### src/rtl/debounce_pkg.sv
// ============================================================================
// Module   : debounce_pkg
// Purpose  : Shared state encoding and default sizing for the switch debouncer.
// Revision : 1.0 - initial release
// ============================================================================
`default_nettype none

package debounce_pkg;

  typedef enum logic [1:0] {
    ZERO  = 2'd0,
    WAIT1 = 2'd1,
    ONE   = 2'd2,
    WAIT0 = 2'd3
  } db_state_e;

  localparam int unsigned c_DEF_N_CH          = 4;
  localparam int unsigned c_DEF_CNT_W         = 20;
  localparam int unsigned c_DEF_STABLE_CYCLES = 1000000;
  localparam int unsigned c_DEF_SYNC_STAGES   = 2;

endpackage

`default_nettype wire

### src/rtl/debounce_ch.sv
// ============================================================================
// Module   : debounce_ch
// Purpose  : One debouncer channel: synchroniser, stability counter, level FSM.
//            DEBOUNCE_FALL_TICK_EN adds the db_fall_o falling-edge pulse.
// Revision : 1.0 - initial release
// ============================================================================
`default_nettype none

module debounce_ch
  import debounce_pkg::*;
#(
  parameter int unsigned CNT_W         = c_DEF_CNT_W,
  parameter int unsigned STABLE_CYCLES = c_DEF_STABLE_CYCLES,
  parameter int unsigned SYNC_STAGES   = c_DEF_SYNC_STAGES
) (
  input  logic clk_i,
  input  logic rst_ni,
  input  logic en_i,
  input  logic sw_i,
  output logic db_level_o,
  output logic db_tick_o
`ifdef DEBOUNCE_FALL_TICK_EN
  ,
  output logic db_fall_o
`endif
);

  localparam logic [CNT_W-1:0] c_CNT_LAST = CNT_W'(STABLE_CYCLES - 1);

  logic [SYNC_STAGES-1:0] r_sync;
  logic                   w_sw_sync;
  logic [CNT_W-1:0]       r_cnt;
  db_state_e              r_state;
  logic                   r_level;
  logic                   r_tick;
`ifdef DEBOUNCE_FALL_TICK_EN
  logic                   r_fall;
`endif

  always_ff @(posedge clk_i or negedge rst_ni) begin
    if (!rst_ni) begin
      r_sync <= '0;
    end else begin
      r_sync <= {r_sync[SYNC_STAGES-2:0], sw_i};
    end
  end

  assign w_sw_sync = r_sync[SYNC_STAGES-1];

  // Level only moves on a WAIT->stable transition; a rejected bounce
  // falls back to the stable state without touching the outputs.
  always_ff @(posedge clk_i or negedge rst_ni) begin
    if (!rst_ni) begin
      r_state <= ZERO;
      r_cnt   <= '0;
      r_level <= 1'b0;
      r_tick  <= 1'b0;
`ifdef DEBOUNCE_FALL_TICK_EN
      r_fall  <= 1'b0;
`endif
    end else begin
      r_tick <= 1'b0;
`ifdef DEBOUNCE_FALL_TICK_EN
      r_fall <= 1'b0;
`endif
      if (!en_i) begin
        r_cnt <= '0;
        if (r_state == WAIT1) begin
          r_state <= ZERO;
        end else if (r_state == WAIT0) begin
          r_state <= ONE;
        end
      end else begin
        unique case (r_state)
          ZERO: begin
            if (w_sw_sync) begin
              r_state <= WAIT1;
              r_cnt   <= '0;
            end
          end
          WAIT1: begin
            if (!w_sw_sync) begin
              r_state <= ZERO;
              r_cnt   <= '0;
            end else if (r_cnt == c_CNT_LAST) begin
              r_state <= ONE;
              r_cnt   <= '0;
              r_level <= 1'b1;
              r_tick  <= 1'b1;
            end else begin
              r_cnt <= r_cnt + CNT_W'(1);
            end
          end
          ONE: begin
            if (!w_sw_sync) begin
              r_state <= WAIT0;
              r_cnt   <= '0;
            end
          end
          WAIT0: begin
            if (w_sw_sync) begin
              r_state <= ONE;
              r_cnt   <= '0;
            end else if (r_cnt == c_CNT_LAST) begin
              r_state <= ZERO;
              r_cnt   <= '0;
              r_level <= 1'b0;
`ifdef DEBOUNCE_FALL_TICK_EN
              r_fall  <= 1'b1;
`endif
            end else begin
              r_cnt <= r_cnt + CNT_W'(1);
            end
          end
          default: begin
            r_state <= ZERO;
            r_cnt   <= '0;
          end
        endcase
      end
    end
  end

  assign db_level_o = r_level;
  assign db_tick_o  = r_tick;
`ifdef DEBOUNCE_FALL_TICK_EN
  assign db_fall_o  = r_fall;
`endif

endmodule

`default_nettype wire

### src/rtl/multi_debouncer.sv
// ============================================================================
// Module   : multi_debouncer
// Purpose  : N_CH independent switch debouncers with a shared enable.
//            DEBOUNCE_FALL_TICK_EN adds the db_fall_o falling-edge pulses.
// Revision : 1.0 - initial release
// ============================================================================
`default_nettype none

module multi_debouncer
  import debounce_pkg::*;
#(
  parameter int unsigned N_CH          = c_DEF_N_CH,
  parameter int unsigned CNT_W         = c_DEF_CNT_W,
  parameter int unsigned STABLE_CYCLES = c_DEF_STABLE_CYCLES,
  parameter int unsigned SYNC_STAGES   = c_DEF_SYNC_STAGES
) (
  input  logic            clk_i,
  input  logic            rst_ni,
  input  logic            en_i,
  input  logic [N_CH-1:0] sw_i,
  output logic [N_CH-1:0] db_level_o,
  output logic [N_CH-1:0] db_tick_o
`ifdef DEBOUNCE_FALL_TICK_EN
  ,
  output logic [N_CH-1:0] db_fall_o
`endif
);

  generate
    for (genvar k = 0; k < N_CH; k++) begin : g_ch
      debounce_ch #(
        .CNT_W         (CNT_W),
        .STABLE_CYCLES (STABLE_CYCLES),
        .SYNC_STAGES   (SYNC_STAGES)
      ) u_ch (
        .clk_i      (clk_i),
        .rst_ni     (rst_ni),
        .en_i       (en_i),
        .sw_i       (sw_i[k]),
        .db_level_o (db_level_o[k]),
        .db_tick_o  (db_tick_o[k])
`ifdef DEBOUNCE_FALL_TICK_EN
        ,
        .db_fall_o  (db_fall_o[k])
`endif
      );
    end
  endgenerate

endmodule

`default_nettype wire

### config.mk
export PLATFORM = ihp-sg13g2
export DESIGN_NAME = multi_debouncer
export DESIGN_NICKNAME = d
export VERILOG_FILES = /design/src/rtl/debounce_pkg.sv /design/src/rtl/debounce_ch.sv /design/src/rtl/multi_debouncer.sv
export SDC_FILE = /design/constraint.sdc
export NUM_CORES = 1
export LEC_CHECK = 0
export ABC_AREA = 1
export BUFFER_PORTS_ARGS = -buffer_cell sg13g2_buf_2
export CAP_MARGIN = 5
export CELL_PAD_IN_SITES_DETAIL_PLACEMENT = 1
export CELL_PAD_IN_SITES_GLOBAL_PLACEMENT = 1
export CORE_ASPECT_RATIO = 1.25
export CORE_MARGIN = 30
export CORE_UTILIZATION = 49
export CTS_CLUSTER_DIAMETER = 50
export DETAILED_ROUTE_END_ITERATION = 10
export PLACE_DENSITY_LB_ADDON = 0.1
export SLEW_MARGIN = 5
export SYNTH_ARGS = -nofsm -noshare
export SYNTH_HDL_FRONTEND = slang
export SYNTH_SLANG_ARGS = --single-unit
### constraint.sdc
create_clock -name clk_i -period 2 [get_ports clk_i]
set_input_delay 0.2 -clock clk_i [delete_from_list [all_inputs] [get_ports clk_i]]
set_output_delay 0.2 -clock clk_i [all_outputs]
set_load 0.02 [all_outputs]
==> impl_metrics.yaml, run 1 <==
outcome:
  status: "complete, but fails checks"
  violations: "fanout limit"
global_routing:
  grt_max_degree: 17
  track_usage_pct: 5.74
  grt_remaining_overflow: 0
  antenna_found_initial: 0
  grt_pass1_wl_mm: 27.2
  grt_pass1_vias: 4533
logic_synthesis:
  synth_top_cell_by_area: "dfrbpq_1"
  synth_seq_cells: 104
  syn_nets: 650
  ys_top_cells_by_count: "inv_1, dfrbpq_1, nand2_1"
  synth_most_common_cell: "inv_1"
  avgSynthCellArea_um2: 14.7
  synth_cell_types: 24
  synth_warnings: 1
  synthFlopType: "dfrbpq_1"
  syn_area_um2: 9480
  synth_top_area_share_pct: 53.8
  yosys-top-cells-area: "dfrbpq_1, nand2_1, o21ai_1"
  synthCells: 643
  ys_seq_area_share_pct: 53.8
routing:
  ant_nets: 0
  wl_per_cell_um: 23.3
  route.metal4.wl_um: 145
  drt-metal2-wl_mm: 9.53
  wl_metal3_mm: 6.61
  drc: 0
  postRouteWirelength_mm: 16.3
  avgViaCountPerCell: 6.20
  drtIter0Drc: 195
  first_pass_iters: 4
  num_vias: 4331
sta:
  finClkSkew_ns: 0.00535
  rsz0062_at_grt: "false"
  setup_viol: 0
  max_freq_ghz: 0.565
  relSlewSlack_pct: 88.7
  setup_tns_ns: 0
  drv_fanout: 1
  worstMarginPinSlew_ns: 0.284
  fin_crit_sh_pct: 88.5
  fin_crit_ns: 1.77
  hold_viol_final: 0
  slew_viol_final: 0
hold_path:
  min_path_type: "input pin to async pin"
clocking:
  worstSkewPairLatency_ns: 0.30
  htreeDepth: 4
  cts.clk_slew.worst_paths_ns: 0.03
  clockBufferDepth: 2
  cts_root_buf: "buf_8"
  cts_setup_buffers: 0
  cts_made_buffers: 17
  cts_tree: "done"
  cts_sinks: 104
critical_path:
  arrival_ns: 1.94
  cp.required_ns: 2.17
  r2r_slack_ns: 0.23
  critPathKind: "register to register"
  r2r_end: "g_ch[3].u_ch.r_cnt[15]$_DFFE_PN0P_"
  worst_path_max_delay_cell: "dfrbpq_1"
  cp_max_fo: 6
  max_stage_delay_ns: 0.19
  r2r-start: "g_ch[3].u_ch.r_cnt[0]$_DFFE_PN0P_"
  reg2reg_depth: 12
  crit_chain: "nand2_2 > nor3_2 > nand3_1 > buf_1 > nor3_1 > nand3_1 > nor2_1 > nand3_1 > nor2_1 > nand2_1 > o21ai_1 > o21ai_1"
  cp-end-kind: "register"
  critPathMostFrequentCell: "nand3_1"
  start_kind: "register"
floorplanning:
  die_area_um2: 39700
  coreArea_um2: 19200
  rows: 41
  dieWidth_um: 184
  taps: 0
  die_y_um: 215
  io_pins: 15
  start_util_pct: 49.4
power:
  peakVddDrop_v: 0.00649
  power.density_nw_per_um2: 467
  power_mw: 4.93
  leakage_nw: 519
finish:
  nFillCells: 1325
  multi_input_area_um2: 3630
  drive_gt1_share_pct: 7.30
  diodes: 0
  finalNonFillerCells: 699
  regArea_um2: 5090
  syn2layout_area_growth_pct: 11.4
  nNetsFinal: 700
job:
  max_cap_viol_count: 0
place:
  dp_hpwl_mm: 12.2
  place_inst: 670
  place_congestion: 0.481
  port_buffers: 14
power breakdown:
part / total, mW / internal (mW) / switching (mW)
sequential: 2.89 / 2.87 / 0.0251
clock: 1.82 / 1.21 / 0.613
combinational: 0.210 / 0.0584 / 0.151
worst max path at each step:
stage                                            from                                 end  slack (ns)  cells past startpoint
finish              g_ch[3].u_ch.r_cnt[0]$_DFFE_PN0P_  g_ch[3].u_ch.r_cnt[15]$_DFFE_PN0P_        0.23                     12
global route        g_ch[0].u_ch.r_cnt[0]$_DFFE_PN0P_  g_ch[0].u_ch.r_cnt[15]$_DFFE_PN0P_       0.005                     12
CTS                 g_ch[3].u_ch.r_cnt[0]$_DFFE_PN0P_  g_ch[3].u_ch.r_cnt[15]$_DFFE_PN0P_        0.22                     12
detailed placement  g_ch[3].u_ch.r_cnt[0]$_DFFE_PN0P_  g_ch[3].u_ch.r_cnt[15]$_DFFE_PN0P_        0.23                     12
global placement    g_ch[3].u_ch.r_cnt[0]$_DFFE_PN0P_  g_ch[3].u_ch.r_cnt[15]$_DFFE_PN0P_        0.32                     12
floorplan           g_ch[1].u_ch.r_cnt[0]$_DFFE_PN0P_  g_ch[1].u_ch.r_cnt[19]$_DFFE_PN0P_        0.51                     13
per-stage QoR:
step | util (%) | instance area [um^2] | hold WS (ns) | worst slack (ns)
4_1_cts | 55.0 | 10600 | 0.124 | 0.218
3_5_place_dp | 50.5 | 9700 | 0.186 | 0.234
6_report | 55.0 | 10600 | 0.135 | 0.231
2_1_floorplan | - | 9480 | 0.184 | 0.513
3_3_place_gp | 50.5 | 9700 | 0.184 | 0.316
5_1_grt | 55.0 | 10600 | 0.120 | 0.00508
what timing repair did:
action                    CTS  global route
hold buffers                4             0
hold endpoints to repair    4             0
resized for setup           0             0
placed cells by master, fill, tap and decap left out, drive strengths merged:
master       count
a21oi           40
a221oi           1
xor2             1
buf             64
nand2b           5
nor4             5
xnor2            6
nor2            64
nand4           23
and2             3
nor2b            4
nand3b           3
and3             3
dfrbpq         104
o21ai           68
nor3            28
inv            119
a22oi            2
nand3           55
nand2           97
dlygate4sd3      4
logic make-up after synthesis:
family / synth area share [%]
DFF: 53.8
buffers and inverters: 7.93
and+or+nand+nor: 26.5
xor gates and xnor gates: 1.07
AOI/OAI and AO/OA: 10.7
area by class of cell:
class	count	share of cell area, %
Inverter	111	5.72
Sequential cell	104	48.3
Clock buffer	17	7.10
Timing Repair Buffer	51	4.09
Multi-Input combinational cell	408	34.4
Clock inverter	8	0.413
registers in the layout, indices dropped and copies added (netlist names):
signal	cells
g_ch.u_ch.r_sync	8
g_ch.u_ch.r_state	8
g_ch.u_ch.db_tick_o	4
g_ch.u_ch.db_level_o	4
g_ch.u_ch.r_cnt	80
layer usage:
layer	part of all wire [%]	up-vias	global-route usage, %
Metal5	0.025	-	0
Metal4	0.89	2	0.0113
Metal3	41	45	8.38
Metal2	59	1996	15.4
Metal1	-	2288	-
worst max-delay path: cells and delay by family (launching register included):
| kind | cells | cell delay (ns) |
|---|---|---|
| flops | 1 | 0.19 |
| buf+inv | 1 | 0.16 |
| simple gates | 9 | 1.13 |
| compound gates | 2 | 0.16 |
(Power assumes the default switching activity.)
==> run 2, diff against run 1 <==
--- a/config.mk
+++ b/config.mk
@@ -6,7 +6,7 @@
 export NUM_CORES = 1
 export LEC_CHECK = 0
 export ABC_AREA = 1
-export BUFFER_PORTS_ARGS = -buffer_cell sg13g2_buf_2
+export BUFFER_PORTS_ARGS = -buffer_cell sg13g2_buf_4
 export CAP_MARGIN = 5
 export CELL_PAD_IN_SITES_DETAIL_PLACEMENT = 1
 export CELL_PAD_IN_SITES_GLOBAL_PLACEMENT = 1
==> run 2 against run 1 <==
  * The flow still finishes with violations (fanout limit)
  * Critical path depth is the same
  * Maximum frequency barely moved
  * Power decreased by 0.18%
  * Cell area up 0.52%
  * Largest cell class unchanged
==> impl_metrics.yaml, run 2 (synthesis gave the netlist of run 1 again) <==
routing:
  drt-metal2-wl_mm: 9.60
  top_layer: "Metal4"
  avgViaCountPerCell: 6.20
  drc: 0
  drtIter0Drc: 180
  num_vias: 4306
  ant_nets: 0
  wl_per_cell_um: 23.4
  route.metal4.wl_um: 224
  postRouteWirelength_mm: 16.3
  wl_metal3_mm: 6.47
  first_pass_iters: 4
global_routing:
  grt_pass1_vias: 4519
  grt_remaining_overflow: 0
  antenna_found_initial: 0
  grt_pass1_wl_mm: 27.6
  track_usage_pct: 5.85
  grt_max_degree: 17
floorplanning:
  io_pins: 15
  die_y_um: 215
  die_area_um2: 39700
  dieWidth_um: 184
  start_util_pct: 49.4
  coreArea_um2: 19200
  rows: 41
  taps: 0
critical_path:
  crit_buf_inv: 1
  critPathKind: "register to register"
  arrival_ns: 1.95
  cp-end-kind: "register"
  worst_path_max_delay_cell: "dfrbpq_1"
  max_stage_delay_ns: 0.19
  cp_top_family: "simple AND/OR/NAND/NOR gates"
  cp.required_ns: 2.18
  start_kind: "register"
  cp_max_fo: 6
  crit_chain: "nand2_2 > nor3_2 > nand3_1 > buf_1 > nor3_1 > nand3_1 > nor2_1 > nand3_1 > nor2_1 > nand2_1 > o21ai_1 > o21ai_1"
  critPathMostFrequentCell: "nand3_1"
power:
  power.density_nw_per_um2: 464
  power_mw: 4.92
  leakage_nw: 519
  peakVddDrop_v: 0.0103
clocking:
  cts_root_buf: "buf_8"
  cts_tree: "done"
  cts_setup_buffers: 0
  htreeDepth: 4
  cts_made_buffers: 17
  clockBufferDepth: 2
  worstSkewPairLatency_ns: 0.30
  hold_buffers: 4
  cts_sinks: 104
  cts-resized-gates: 0
  cts.clk_slew.worst_paths_ns: 0.03
sta:
  setup_viol: 0
  setup_tns_ns: 0
  relSlewSlack_pct: 89.1
  hold_viol_final: 0
  fin_crit_ns: 1.77
  finClkSkew_ns: 0.00414
  worstMarginPinSlew_ns: 0.273
  slew_viol_final: 0
  drv_fanout: 1
  max_freq_ghz: 0.565
  finalWorstSetupSlack_ns: 0.231
  rsz0062_at_grt: "false"
  fin_crit_sh_pct: 88.5
outcome:
  status: "complete, but fails checks"
  violations: "fanout limit"
place:
  dp_slack_ns: 0.270
  dp_hpwl_mm: 12.4
  port_buffers: 14
  place_congestion: 0.480
hold_path:
  min_path_type: "input pin to async pin"
finish:
  drive_gt1_share_pct: 7.91
  syn2layout_area_growth_pct: 11.9
  layout_commonest_cell: "inv_1"
  largest-register: "g_ch.u_ch.r_cnt"
  largest_register_ffs: 80
  diodes: 0
  largestRegisters: "g_ch.u_ch.r_cnt x80, g_ch.u_ch.r_state x8, g_ch.u_ch.r_sync x8"
  nNetsFinal: 696
  mostFrequentLayoutCells: "inv_1, dfrbpq_1, nand2_1"
  nFillCells: 1296
job:
  max_cap_viol_count: 0
run 2: cell types whose count changed in the layout (fill, tap and decap cells not counted):
cell	delta
buf_2	-10
buf_4	+14
buf_1	-8
run 2: worst reg2reg max path, stage delays in order, from the launching register on:
cell	delay, ns
dfrbpq_1	0.19
nand2_2	0.08
nor3_2	0.14
nand3_1	0.14
buf_1	0.16
nor3_1	0.12
nand3_1	0.15
nor2_1	0.13
nand3_1	0.13
nor2_1	0.14
nand2_1	0.10
o21ai_1	0.11
o21ai_1	0.06
run 2: area by class of cell:
cell class	count	area, um^2	area share [%]
Clock buffer	17	749	7.06
Clock inverter	8	43.5	0.410
Inverter	111	604	5.70
Multi-Input combinational cell	408	3630	34.2
Sequential cell	104	5090	48.0
Timing Repair Buffer	47	486	4.58
run 2: metrics by stage:
stage          cell area (um^2)  cells  utilization, %  hold slack (ns)
6_report                  10600    695            55.3            0.116
2_1_floorplan              9480    643               -            0.184
5_1_grt                   10600    695            55.3           0.0972
3_5_place_dp               9750    666            50.8            0.185
4_1_cts                   10600    695            55.3            0.103
3_3_place_gp               9750    666            50.8            0.185
run 2: power by group:
part / total (mW) / switching, mW / internal (mW)
Sequential: 2.89 / 0.0251 / 2.87
Combinational: 0.207 / 0.146 / 0.0607
Clock: 1.82 / 0.607 / 1.21
Total: 4.92 / 0.778 / 4.14
run 2: worst paths after layout:
kind,from,end,slack [ns],depth (start not counted)
max,g_ch[3].u_ch.r_cnt[1]$_DFFE_PN0P_,g_ch[3].u_ch.r_cnt[15]$_DFFE_PN0P_,0.23,12
min reg2reg,g_ch[0].u_ch.r_sync[0]$_DFF_PN0_,g_ch[0].u_ch.r_sync[1]$_DFF_PN0_,0.19,0
max in group asynchronous,rst_ni,g_ch[3].u_ch.r_cnt[10]$_DFFE_PN0P_,1.27,4
min,rst_ni,g_ch[0].u_ch.r_cnt[10]$_DFFE_PN0P_,0.12,1
min in group clk_i,en_i,g_ch[2].u_ch.db_tick_o$_DFF_PN0_,0.14,3
max reg2reg,g_ch[3].u_ch.r_cnt[1]$_DFFE_PN0P_,g_ch[3].u_ch.r_cnt[15]$_DFFE_PN0P_,0.23,12
run 2: per-layer routing:
metal / vias up / GRT usage, %
Metal2: 1966 / 15.9
Metal3: 42 / 8.35
Metal5: - / 0
Metal1: 2298 / -
Metal4: 0 / 0.0339
